### src/rtl/mux_n1_scan.sv
`default_nettype none
// ============================================================================
// Module   : mux_n1_scan
// Brief    : Registered N:1 multiplexer with manual select or auto-scan with
//            per-channel dwell, hold and scan-wrap pulse.
// Revision : 1.0
// ============================================================================
module mux_n1_scan #(
    parameter int  WIDTH    = 8,
    parameter int  CHANNELS = 4,
    parameter int  DWELL    = 4,
    localparam int SEL_W    = (CHANNELS > 2) ? $clog2(CHANNELS) : 1
) (
    input  logic                      clk,
    input  logic                      rst_n,
    input  logic                      mode,
    input  logic [SEL_W-1:0]          sel,
    input  logic                      hold,
    input  logic [CHANNELS*WIDTH-1:0] mux_in,
    output logic [WIDTH-1:0]          mux_out,
    output logic [SEL_W-1:0]          ch_out,
    output logic                      out_valid,
    output logic                      scan_wrap
);

    localparam int DCNT_W = (DWELL > 1) ? $clog2(DWELL) : 1;

    localparam logic [0:0]        c_ST_MANUAL  = 1'b0;
    localparam logic [0:0]        c_ST_SCAN    = 1'b1;
    localparam logic [SEL_W:0]    c_NUM_CH     = (SEL_W+1)'(CHANNELS);
    localparam logic [SEL_W-1:0]  c_LAST_CH    = SEL_W'(CHANNELS - 1);
    localparam logic [DCNT_W-1:0] c_DWELL_LAST = DCNT_W'(DWELL - 1);

    logic [0:0]        r_state;
    logic [0:0]        w_state_nxt;
    logic [SEL_W-1:0]  r_ptr;
    logic [DCNT_W-1:0] r_dcnt;

    logic [SEL_W-1:0]  w_ptr_nxt;
    logic [DCNT_W-1:0] w_dcnt_nxt;
    logic [SEL_W-1:0]  w_idx;
    logic              w_load;
    logic              w_valid;
    logic              w_wrap;
    logic              w_sel_ok;
    logic [SEL_W-1:0]  w_sel_eff;

    logic [WIDTH-1:0]  w_ch [CHANNELS];

    generate
        for (genvar k = 0; k < CHANNELS; k++) begin : g_unpack
            assign w_ch[k] = mux_in[k*WIDTH +: WIDTH];
        end
    endgenerate

    assign w_sel_ok  = ({1'b0, sel} < c_NUM_CH);
    assign w_sel_eff = w_sel_ok ? sel : '0;

    always_ff @(posedge clk or negedge rst_n) begin
        if (!rst_n) begin
            r_state <= c_ST_MANUAL;
        end else begin
            r_state <= w_state_nxt;
        end
    end

    always_comb begin
        w_state_nxt = mode ? c_ST_SCAN : c_ST_MANUAL;
    end

    // The presented channel is the pointer after this edge's update, so the
    // entry edge into scan counts as the first dwell cycle of the start channel.
    always_comb begin
        w_ptr_nxt  = r_ptr;
        w_dcnt_nxt = r_dcnt;
        w_idx      = ch_out;
        w_load     = 1'b0;
        w_valid    = 1'b0;
        w_wrap     = 1'b0;
        case (w_state_nxt)
            c_ST_MANUAL: begin
                if (w_sel_ok) begin
                    w_load  = 1'b1;
                    w_idx   = sel;
                    w_valid = 1'b1;
                end
            end
            c_ST_SCAN: begin
                if (r_state == c_ST_MANUAL) begin
                    w_ptr_nxt  = w_sel_eff;
                    w_dcnt_nxt = '0;
                end else if (!hold) begin
                    if (r_dcnt == c_DWELL_LAST) begin
                        w_dcnt_nxt = '0;
                        if (r_ptr == c_LAST_CH) begin
                            w_ptr_nxt = '0;
                            w_wrap    = 1'b1;
                        end else begin
                            w_ptr_nxt = r_ptr + SEL_W'(1);
                        end
                    end else begin
                        w_dcnt_nxt = r_dcnt + DCNT_W'(1);
                    end
                end
                w_load  = 1'b1;
                w_idx   = w_ptr_nxt;
                w_valid = 1'b1;
            end
            default: begin
                w_load = 1'b0;
            end
        endcase
    end

    always_ff @(posedge clk or negedge rst_n) begin
        if (!rst_n) begin
            r_ptr     <= '0;
            r_dcnt    <= '0;
            mux_out   <= '0;
            ch_out    <= '0;
            out_valid <= 1'b0;
            scan_wrap <= 1'b0;
        end else begin
            r_ptr     <= w_ptr_nxt;
            r_dcnt    <= w_dcnt_nxt;
            out_valid <= w_valid;
            scan_wrap <= w_wrap;
            if (w_load) begin
                mux_out <= w_ch[w_idx];
                ch_out  <= w_idx;
            end
        end
    end

endmodule
`default_nettype wire

### config.mk
export PLATFORM = asap7
export DESIGN_NAME = mux_n1_scan
export DESIGN_NICKNAME = d
export VERILOG_FILES = /design/src/rtl/mux_n1_scan.sv
export SDC_FILE = /design/constraint.sdc
export NUM_CORES = 1
export LEC_CHECK = 0
export ABC_AREA = 1
export BUFFER_PORTS_ARGS = -buffer_cell BUFx2_ASAP7_75t_R
export CAP_MARGIN = 5
export CELL_PAD_IN_SITES_DETAIL_PLACEMENT = 1
export CELL_PAD_IN_SITES_GLOBAL_PLACEMENT = 2
export CORE_AREA = 1 1 9.7 9
export CORNER = TC
export CTS_BUF_LIST = BUFx4_ASAP7_75t_R BUFx8_ASAP7_75t_R BUFx16f_ASAP7_75t_R
export DETAILED_ROUTE_END_ITERATION = 12
export DIE_AREA = 0 0 10.7 10
export MAX_ROUTING_LAYER = M5
export PLACE_DENSITY = 0.83
export REMOVE_ABC_BUFFERS = 1
export SLEW_MARGIN = 10
export SYNTH_ARGS = -nofsm -noshare
export SYNTH_HDL_FRONTEND = slang
export SYNTH_SLANG_ARGS = --single-unit
### constraint.sdc
# times in ps, capacitances in fF
create_clock -name clk -period 373 [get_ports clk]
set_input_delay 37.3 -clock clk [delete_from_list [all_inputs] [get_ports clk]]
set_output_delay 37.3 -clock clk [all_outputs]
set_load 3 [all_outputs]
# Yosys cells after proc, flatten, opt, wreduce, memory -nomap -nowiden
# Index checks and enable logic that the tools add are counted.
dict set report word_totals {
  out_inout_bits 12
  latchBits 0
  in_bits 38
  ram_bits 0
  memories 0
  mem_bits_ro 0
  elab_cells 33
  reg_bits 17
}
dict set report classes {
  div 0
  eq_ne 3
  mul 0
  bitwise_logic 2
  mux 17
  n_reduce_logical 1
  n_addsub 2
  n_shift 0
  magnitude_cmp 1
}
# cell count
set op_table {}
lappend op_table {{binary-select mux 8 bit (select 2 bit)} 1}
lappend op_table {{two-way mux 8 bit} 2}
lappend op_table {{two-way mux 2 bit} 7}
lappend op_table {{two-way mux 1 bit} 6}
lappend op_table {{adder 2 x 1 -> 2 bit, second input constant} 2}
lappend op_table {{equality test 2 bit, second input constant} 2}
lappend op_table {{case mux 2 bit (2 select lines)} 1}
lappend op_table {{>= comparator 3 bit, second input constant} 1}
lappend op_table {{NOT 2 -> 3 bit} 1}
lappend op_table {{inequality test 2 bit, second input constant} 1}
lappend op_table {{AND reduction 2 bit} 1}
lappend op_table {{NOT 1 bit} 1}

# Depth between registers and ports, before layout
# Gate-level depths: netlist of the first run.
dict set report logic_depth {
  word_depth 10
  ltp_mapped 9
  mapped_depth_nobuf 8
}

# Worst setup path before layout of the first run
# Ideal clock, no wire load.
dict set report synth_path {
  path_kind {register to register}
  from {register r_dcnt[0]}
  to {register mux_out[0]}
  required_time_ps 364.2
  path_stages_with_launch 9
  t_arrival_ps 278.0
  period_less_slack_ps 286.8
  setup_time_ps 8.8
  path_buffers 1
  setup_slack_ps 86.2
  cell_sequence {DFFASRHQNx1 -> NOR3x2 -> NAND2x2 -> INVx1 -> OAI21x1 -> BUFx12f -> NOR2x2 -> OAI21x1 -> NAND2x2}
}
dict set report synth_between {
  elab_chain_len 9
}
# item line_no
set synth_lines {}
lappend synth_lines {{start, declared} 37} ;# logic [DCNT_W-1:0] r_dcnt;
lappend synth_lines {{start signal, assigned} 125} ;# r_dcnt <= w_dcnt_nxt;
lappend synth_lines {{equality test 2 bit} 93} ;# if (r_dcnt == c_DWELL_LAST) begin
lappend synth_lines {{two-way mux 2 bit} 93}
lappend synth_lines {{two-way mux 2 bit} 92} ;# end else if (!hold) begin
lappend synth_lines {{two-way mux 2 bit} 89} ;# if (r_state == c_ST_MANUAL) begin
lappend synth_lines {{case mux 2 bit (2 select lines)} 80} ;# case (w_state_nxt)
lappend synth_lines {{named net w_idx[0]} 41} ;# logic [SEL_W-1:0] w_idx;
lappend synth_lines {{NOT 2 -> 3 bit (not written as such)} 129} ;# mux_out <= w_ch[w_idx];
lappend synth_lines {{binary-select mux 8 bit (select 2 bit)} 129}
lappend synth_lines {{two-way mux 8 bit (not written as such) (2 in a row)} 129}
lappend synth_lines {{end signal, assigned} 129}
lappend synth_lines {{end, declared} 20} ;# output logic [WIDTH-1:0] mux_out,
# The timed path passes the listed nets, and every way through them passes these cells. The select of a mux whose other input is x is not followed.
# A chain may end at the register's enable or synchronous reset.

# Worst setup path after layout of the first run
dict set report layout_path {
  from {register r_dcnt[0]}
  to {register mux_out[0]}
}
dict set report layout_between {
  elab_chain_len 9
}
# item line_no
set layout_lines {}
lappend layout_lines {{equality test 2 bit} 93}
lappend layout_lines {{two-way mux 2 bit} 93}
lappend layout_lines {{two-way mux 2 bit} 92}
lappend layout_lines {{two-way mux 2 bit} 89}
lappend layout_lines {{case mux 2 bit (2 select lines)} 80}
lappend layout_lines {{NOT 2 -> 3 bit (not written as such)} 129}
lappend layout_lines {{binary-select mux 8 bit (select 2 bit)} 129}
lappend layout_lines {{two-way mux 8 bit (not written as such) (2 in a row)} 129}
# Every way passes these cells. The select of a mux whose other input is x is not followed.

==> flow_metrics.env, run 1 <==
export IMPL_ys_ff_latch=17
export IMPL_fin_tns_setup_ps=0
export IMPL_worst_path_most_repeated_cell="NAND2x2"
export IMPL_area_delta_synth_final_pct=30.92
export IMPL_r2r_start="r_dcnt[0]"
export IMPL_dp_slack_ps=68.54
export IMPL_async_flop_share_pct=100.0
export IMPL_seq_area_sq_um=6.444
export IMPL_p_seq_share_pct=36.4
export IMPL_crit_start="r_dcnt[0]"
export IMPL_cts_tree="built"
export IMPL_irDropWorstVdd_uv=1701
export IMPL_rr_endpoint="mux_out[0]"
export IMPL_cts_buffers=3
export IMPL_globalRouteOverflowTotal=0
export IMPL_ys_types=21
export IMPL_drt_iter0_markers=20
export IMPL_fin_ws_ps=73.38
export IMPL_crit_end="mux_out[0]"
export IMPL_grt_setup_unrepaired="false"
export IMPL_cp_start_kind="flip-flop"
export IMPL_p_sw_share_pct=39.37
export IMPL_layout_min_cycle_time_ps=299.6
export IMPL_hp_class="primary input to async pin"
export IMPL_post_synth_top_count_cell="INVx1"
export IMPL_worstPathMaxFanout=8
export IMPL_vias=1411
export IMPL_syn_avg_cell_area_sq_um=0.1235
export IMPL_clk_path_buf_depth=2
export IMPL_fillCellCount=468
export IMPL_grt_usage_pct=6.365
export IMPL_clk_pin_slew_ps=19
export IMPL_outcome="complete, no violations"
export IMPL_clkSinkCount=17
export IMPL_path_class="flip-flop to flip-flop"
export IMPL_drc=0
export IMPL_final_hold_viol_count=0
export IMPL_switchingPower_w=0.00006560
export IMPL_maxSlewViolCount=0
export IMPL_die_area_sq_um=107.0
export IMPL_synth_top_area_share_pct=32.62
export IMPL_port_buffers=49
export IMPL_place_hpwl_um=322.5
export IMPL_drtPass1Iterations=3
export IMPL_critPathBufInv=1
export IMPL_cpMaxStageDelayCell="DFFASRHQNx1"
export IMPL_rrSetupSlack_ps=73
export IMPL_cellLeakagePower_nw=15.89
export IMPL_worst_pin_slew_ps=121.0
export IMPL_postPlaceCellArea_sq_um=25.31
export IMPL_synth_common_cells="51 x INVx1, 21 x OAI21x1, 20 x AOI21x1"
export IMPL_viasPerCell=4.882
export IMPL_r2r_cells=7
export IMPL_io_pins=50
export IMPL_die_w_um=10.70
export IMPL_synth_top_area_cell="DFFASRHQNx1"
export IMPL_cts_root_buffer="BUFx4"
export IMPL_arrival_ps=332
export IMPL_die_height_um=10
export IMPL_syn_instance_count=160
export IMPL_maxSlewHeadroom_pct=62.19
export IMPL_critPathTopFamily="flip-flops"
export IMPL_power_share_clock_pct=21.2
export IMPL_yosys_warnings=1
export IMPL_clk_latency_ps=50
export IMPL_synthTopCellsByArea="DFFASRHQNx1 33%, OAI21x1 12%, AOI21x1 12%"
export IMPL_drive_gt1_share_pct=36.80
export IMPL_num_nets_final=270
export IMPL_maxCapViolCount=0
export IMPL_fin_area_sq_um=25.86
export IMPL_synth_main_ff_cell="DFFASRHQNx1"
export IMPL_initial_core_util_pct=29.20
export IMPL_wl_per_cell_um=1.339
export IMPL_grt_pass1_wl_um=673
export IMPL_routabilityCongestion=0.5638
export IMPL_antenna_left=0
export IMPL_core_sq_um=67.65
export IMPL_rows=29
export IMPL_antenna_cells=0
export IMPL_setup_viol=0
export IMPL_first_global_vias=1571
export IMPL_path_cells="NOR3x2 > NAND2x2 > INVx1 > NAND2x1 > AOI21x1 > OAI21x1 > NAND2x2"
export IMPL_syn_area_sq_um=19.76
export IMPL_grt_max_degree=18
export IMPL_critical_path_required_ps=405
export IMPL_skew_ps=2.057
export IMPL_fmax_mhz=3338
export IMPL_path_depth=7
export IMPL_crit_path_end_kind="flip-flop"
export IMPL_p_int_w=0.0001010
export IMPL_h_tree_depth=1
export IMPL_cpPeakStageDelay_ps=87
export IMPL_combPwrFrac_pct=42.4
export IMPL_min_period_over_period_pct=80.33
export IMPL_multi_input_area_sq_um=10.06
export IMPL_ys_seq_area_share_pct=32.62
export IMPL_routed_wl_um=387
export IMPL_power_density_mw_per_mm2=6442
[power groups by stage]
stage / Clock [W] / Combinational, W / Sequential [W]
floorplan: 0 / 0.0000524 / 0.0000610
global placement: 0 / 0.0000708 / 0.0000618
detailed placement: 0 / 0.0000712 / 0.0000620
CTS: 0.0000362 / 0.0000716 / 0.0000608
global route: 0.0000375 / 0.0000749 / 0.0000612
finish: 0.0000353 / 0.0000707 / 0.0000607
[registers in the layout, summed over array words and instances, names as in the netlist]
register   count
r_state        1
mux_out        8
r_dcnt         2
out_valid      1
ch_out         2
r_ptr          2
scan_wrap      1
[worst register-to-register path, stage by stage, from the launching register on]
cell	delay [ps]
DFFASRHQNx1	87
NOR3x2	31
NAND2x2	19
INVx1	20
NAND2x1	20
AOI21x1	56
OAI21x1	32
NAND2x2	18
[stage by stage]
step / utilization (%) / hold slack (ps) / cells / power (W)
floorplan: - / 16.14 / 172 / 0.0001134
global placement: 37.41 / 50.10 / 283 / 0.0001326
detailed placement: 37.41 / 49.97 / 283 / 0.0001332
CTS: 38.23 / 8.400 / 289 / 0.0001686
global route: 38.23 / 8.935 / 289 / 0.0001736
finish: 38.23 / 7.546 / 289 / 0.0001666
[routing by layer]
layer | vias to the layer above | wire length (um) | GRT usage, %
M1 | 598 | - | -
M2 | 720 | 156 | 10.77
M3 | 69 | 181 | 9.718
M4 | 24 | 28 | 1.468
M5 | 0 | 20 | 1.833
M6 | 0 | 0 | -
M7 | - | 0 | -
[what timing repair did]
| action | in CTS | in global routing |
|---|---|---|
| hold endpoints to repair | 18 | 0 |
| setup buffers | 0 | 0 |
| resized for setup | 0 | 0 |
| hold buffers | 2 | 0 |
[layout by cell type, fill, tap and decap left out, drive strengths merged]
cell type | Yosys | layout
AO221 | 2 | 2
AOI21 | 20 | 20
DFFASRHQN | 17 | 17
NOR3 | 1 | 1
OA21 | 2 | 2
INV | 53 | 53
NAND2 | 12 | 12
OAI21 | 21 | 21
BUF | 5 | 59
NOR2 | 20 | 20
AND2 | 1 | 1
AO21 | 3 | 3
TIEHI | 1 | 18
AND3 | 2 | 2
[worst min path at each step]
stage	startpoint	end	slack [ps]	cells past startpoint
6_report	rst_n	mux_out[2]	8	2
3_3_place_gp	rst_n	ch_out[0]	50	1
5_1_grt	rst_n	mux_out[2]	9	2
4_1_cts	rst_n	ch_out[1]	8	2
2_1_floorplan	rst_n	ch_out[0]	16	0
3_5_place_dp	rst_n	ch_out[1]	50	1
[logic make-up after synthesis]
group	count (synthesis)	share of synthesized area [%]
flops	17	32.62
buf+inv	58	16.24
compound gates	48	28.04
other cells	1	0.2214
simple gates	36	22.88
[layout make-up]
type	count	share of cell area [%]
tie	18	3.044
sequential	17	24.92
clock buffer	4	1.578
tap	58	6.539
multi-input combinational	84	38.90
inverter	53	9.301
timing repair buffer	55	15.73
Note: power is estimated with default switching activity, not from simulation.
==> run 2, diff against run 1 <==
CORE_AREA = 1 1 10 9.3   (was 1 1 9.7 9)
DIE_AREA = 0 0 11 10.3   (was 0 0 10.7 10)
PLACE_DENSITY = 0.81   (was 0.83)
clock period = 259 ps   (was 373 ps; I/O delays follow)
==> flow_metrics.env, run 2 (synthesized netlist as in run 1, its figures left out) <==
export IMPL_largest_reg_flops=8
export IMPL_fin_hold_ws_ps=1.775
export IMPL_rows=30
export IMPL_maxSlewViolCount=0
export IMPL_cellLeakagePower_nw=17.87
export IMPL_layout_common_cells="52 x BUFx2, 51 x INVx1, 21 x OAI21x1, 20 x AOI21x1, 18 x TIEHIx1"
export IMPL_die_height_um=10.30
export IMPL_num_nets_final=282
export IMPL_postPlaceCellArea_sq_um=26.07
export IMPL_power_density_mw_per_mm2=9218
export IMPL_layout_min_cycle_time_ps=252.1
export IMPL_cts_tree="built"
export IMPL_antenna_left=0
export IMPL_cts_buffers=3
export IMPL_combPwrFrac_pct=47.6
export IMPL_cp_start_kind="flip-flop"
export IMPL_antenna_cells=0
export IMPL_routabilityCongestion=0.5310
export IMPL_clk_pin_slew_ps=20
export IMPL_h_tree_depth=1
export IMPL_clkSinkCount=17
export IMPL_core_sq_um=72.61
export IMPL_maxCapViolCount=0
export IMPL_initial_core_util_pct=27.21
export IMPL_hp_class="primary input to flip-flop"
export IMPL_path_class="flip-flop to flip-flop"
export IMPL_final_hold_viol_count=0
export IMPL_worstPathMaxFanout=8
export IMPL_p_int_w=0.0001511
export IMPL_fmax_mhz=3967
export IMPL_p_seq_share_pct=33.7
export IMPL_switchingPower_w=0.00009936
export IMPL_maxSlewHeadroom_pct=76.44
export IMPL_place_hpwl_um=321.6
export IMPL_critical_path_required_ps=293
export IMPL_viasPerCell=4.818
export IMPL_worst_pin_slew_ps=75.41
export IMPL_drtPass1Iterations=4
export IMPL_min_period_over_period_pct=97.32
export IMPL_fin_area_sq_um=27.18
export IMPL_setup_viol=0
export IMPL_p_sw_share_pct=39.66
export IMPL_dp_slack_ps=-3.515
export IMPL_fin_ws_ps=6.939
export IMPL_grt_pass1_wl_um=651
export IMPL_die_w_um=11
export IMPL_rrSetupSlack_ps=7
export IMPL_clk_latency_ps=51
export IMPL_routed_wl_um=389
export IMPL_area_delta_synth_final_pct=37.56
export IMPL_port_buffers=49
export IMPL_io_pins=50
export IMPL_p_total_w=0.0002505
export IMPL_cts_root_buffer="BUFx4"
export IMPL_irDropWorstVdd_uv=2014
export IMPL_power_share_clock_pct=18.7
export IMPL_drive_gt1_share_pct=39.92
export IMPL_skew_ps=2.363
export IMPL_clk_path_buf_depth=2
export IMPL_crit_path_end_kind="flip-flop"
export IMPL_drt_iter0_markers=5
export IMPL_grt_max_degree=18
export IMPL_arrival_ps=286
export IMPL_drc=0
export IMPL_top_register="mux_out"
export IMPL_wl_per_cell_um=1.284
export IMPL_die_area_sq_um=113.3
export IMPL_first_global_vias=1551
export IMPL_vias=1460
export IMPL_outcome="complete, no violations"
export IMPL_globalRouteOverflowTotal=0
export IMPL_grt_usage_pct=5.696
export IMPL_final_common_cell="BUFx2"
-- run 2: changes by cell type in the layout (fill, tap and decap cells not counted) --
cell	delta
BUFx2	+1
INVx2	+1
BUFx4f	+1
BUFx3	+6
BUFx6f	+4
BUFx4	-1
-- run 2: power groups by stage --
stage                     registers (W)   logic, W  clock network, W
final                         0.0000845   0.000119         0.0000468
after global routing          0.0000853   0.000126         0.0000501
after CTS                     0.0000844   0.000115         0.0000480
after detailed placement      0.0000868   0.000111                 0
after global placement        0.0000867   0.000111                 0
after floorplan               0.0000878  0.0000755                 0
-- run 2: path summary, 6_finish.rpt --
path	to	cells past startpoint	start
worst max-delay path	mux_out[7]	8	r_dcnt[0]
worst min-delay path	r_state	2	mode
worst max register to register	mux_out[7]	8	r_dcnt[0]
worst min register to register	scan_wrap	3	r_state
max in group asynchronous	mux_out[7]	3	rst_n
min in group asynchronous	r_dcnt[0]	3	rst_n
-- run 2: layout make-up --
type | count | area, sq um
inverter | 53 | 2.406
tie | 18 | 0.7873
timing repair buffer | 67 | 5.365
fill | 486 | 45.43
multi-input combinational | 84 | 10.06
clock buffer | 3 | 0.3062
clock inverter | 1 | 0.05832
tap | 60 | 1.750
sequential | 17 | 6.444
-- run 2: timing repair --
item                                    in CTS  in global routing
setup buffers                                1                  3
hold endpoints to repair                    19                  0
hold buffers                                 3                  0
pin swaps                                    0                  2
endpoints found under the setup margin       4                  8
gates resized for setup                      1                  3
cloned                                       0                  1
-- run 2: stage by stage --
stage	TNS, ps	util (%)	std cells
2_1_floorplan	-872.2	-	172
3_3_place_gp	0	35.90	291
3_5_place_dp	-11.36	35.90	291
4_1_cts	0	36.87	299
5_1_grt	-0.7617	37.43	303
6_report	0	37.43	303
-- run 2: layer usage --
metal / GRT usage (%) / vias up / wire [um]
M7: - / - / 0
M6: - / 0 / 0
M5: 2.214 / 0 / 25
M4: 1.271 / 26 / 25
M3: 8.593 / 75 / 180
M2: 9.330 / 737 / 158
M1: - / 622 / -
-- run 2: worst max-delay path, cell delays in order, from the launching register on --
cell         delay, ps
DFFASRHQNx1         75
BUFx3               32
NOR2x1              11
AO21x1              23
NAND2x1             18
BUFx6f              25
AOI21x1             16
OAI21x1             15
NAND2x2             14
==> run 3, diff against run 2 <==
GPL_TIMING_DRIVEN = 0   (was default)
==> flow_metrics.env, run 3 (synthesized netlist as in run 1, its figures left out) <==
export IMPL_outcome="complete, no violations"
export IMPL_crit_start="r_dcnt[0]"
export IMPL_layout_common_cells="52 x BUFx2, 51 x INVx1, 21 x OAI21x1, 20 x AOI21x1, 18 x TIEHIx1"
export IMPL_crit_path_end_kind="flip-flop"
export IMPL_rrSetupSlack_ps=2
export IMPL_die_area_sq_um=113.3
export IMPL_vias=1471
export IMPL_clk_pin_slew_ps=20
export IMPL_layout_min_cycle_time_ps=257.1
export IMPL_power_share_clock_pct=19.3
export IMPL_skew_ps=1.744
export IMPL_worst_pin_slew_ps=75.93
export IMPL_p_sw_share_pct=40.58
export IMPL_fin_area_sq_um=26.91
export IMPL_die_w_um=11
export IMPL_maxSlewViolCount=0
export IMPL_top_register="mux_out"
export IMPL_p_seq_share_pct=33.8
export IMPL_power_density_mw_per_mm2=9238
export IMPL_rr_endpoint="mux_out[2]"
export IMPL_final_common_cell="BUFx2"
export IMPL_cts_root_buffer="BUFx4"
export IMPL_dp_slack_ps=-147.4
export IMPL_clkSinkCount=17
export IMPL_final_cells=299
export IMPL_grt_setup_unrepaired="true"
export IMPL_worstPathMaxFanout=8
export IMPL_p_int_w=0.0001477
export IMPL_core_sq_um=72.61
export IMPL_r2r_start="r_dcnt[0]"
export IMPL_num_nets_final=278
export IMPL_p_total_w=0.0002486
export IMPL_grt_pass1_wl_um=680
export IMPL_globalRouteOverflowTotal=0
export IMPL_placedCellCount=281
export IMPL_rows=30
export IMPL_fmax_mhz=3890
export IMPL_setup_viol=0
export IMPL_path_class="flip-flop to flip-flop"
export IMPL_irDropWorstVdd_uv=1763
export IMPL_cellLeakagePower_nw=17.23
export IMPL_fillCellCount=493
export IMPL_fin_ws_ps=1.900
export IMPL_drtPass1Iterations=4
export IMPL_multi_input_area_sq_um=10.26
export IMPL_first_global_vias=1558
export IMPL_initial_core_util_pct=27.21
export IMPL_drt_iter0_markers=15
export IMPL_seq_area_sq_um=6.444
export IMPL_area_delta_synth_final_pct=36.24
export IMPL_drc=0
export IMPL_fin_hold_ws_ps=1.270
export IMPL_cts_tree="built"
export IMPL_h_tree_depth=1
export IMPL_cp_start_kind="flip-flop"
export IMPL_wl_per_cell_um=1.328
export IMPL_clk_path_buf_depth=2
export IMPL_port_buffers=49
export IMPL_die_height_um=10.30
export IMPL_antenna_left=0
export IMPL_maxCapViolCount=0
export IMPL_drive_gt1_share_pct=39.33
export IMPL_arrival_ps=292
export IMPL_switchingPower_w=0.0001009
export IMPL_final_hold_viol_count=0
export IMPL_hp_class="primary input to flip-flop"
export IMPL_combPwrFrac_pct=46.8
export IMPL_r2r_cells=7
export IMPL_grt_usage_pct=5.970
export IMPL_io_pins=50
export IMPL_crit_end="mux_out[2]"
export IMPL_antenna_cells=0
export IMPL_routed_wl_um=397
export IMPL_min_period_over_period_pct=99.27
export IMPL_cts_buffers=3
export IMPL_critical_path_required_ps=294
export IMPL_viasPerCell=4.920
export IMPL_place_hpwl_um=301.9
export IMPL_grt_max_degree=18
export IMPL_maxSlewHeadroom_pct=76.27
export IMPL_postPlaceCellArea_sq_um=25.02
export IMPL_routabilityCongestion=0.5411
export IMPL_largest_reg_flops=8
export IMPL_clk_latency_ps=51
run 3: worst max-delay path, stage by stage, from the launching register on:
cell and delay, ps:
DFFASRHQNx1 72, NOR3x2 31, BUFx3 26, AOI21x1 28
NAND2x2 31, AOI21x1 20, OAI21x1 15, NAND2x2 14
run 3: layout make-up:
cell class                      count  share of cell area, %
Clock inverter                      1                 0.2167
Tie cell                           18                  2.925
Clock buffer                        3                  1.138
Timing Repair Buffer               62                  18.20
Inverter                           53                  8.938
Tap cell                           60                  6.501
Multi-Input combinational cell     85                  38.14
Sequential cell                    17                  23.94
run 3: per-stage QoR:
step	TNS, ps	util (%)
final	0	37.07
after global routing	-36.05	37.07
after CTS	0	36.75
after detailed placement	-1243	34.46
after global placement	-1234	34.46
after floorplan	-872.2	-
run 3: worst min-delay path by stage:
stage,startpoint,endpoint,slack (ps),cells after the start
6_report,mode,r_state,1,2
5_1_grt,mode,r_state,1,2
4_1_cts,mode,r_state,0.8,2
3_5_place_dp,rst_n,r_dcnt[0],39,1
3_3_place_gp,rst_n,r_dcnt[0],39,1
2_1_floorplan,rst_n,ch_out[0],5,0
run 3: what timing repair did:
| item | CTS | global route |
|---|---|---|
| endpoints found under the setup margin | 9 | 8 |
| cloned | 1 | 0 |
| pin swaps | 4 | 12 |
| setup buffers | 8 | 2 |
| hold buffers | 3 | 0 |
| resized for setup | 2 | 1 |
| hold endpoints to repair | 19 | 0 |
run 3: power by group through the flow:
| stage | sequential (W) | clock (W) | combinational (W) |
|---|---|---|---|
| floorplan | 0.0000878 | 0 | 0.0000755 |
| global placement | 0.0000884 | 0 | 0.000101 |
| detailed placement | 0.0000887 | 0 | 0.000102 |
| CTS | 0.0000842 | 0.0000495 | 0.000116 |
| global route | 0.0000848 | 0.0000510 | 0.000123 |
| finish | 0.0000841 | 0.0000481 | 0.000116 |
run 3: layer usage:
layer / global-route usage, % / wire length, um / vias up
M1: - / - / 615
M2: 9.750 / 155 / 763
M3: 9.237 / 194 / 67
M4: 1.059 / 22 / 26
M5: 2.323 / 25 / 0
M6: - / 0 / 0
M7: - / 0 / -
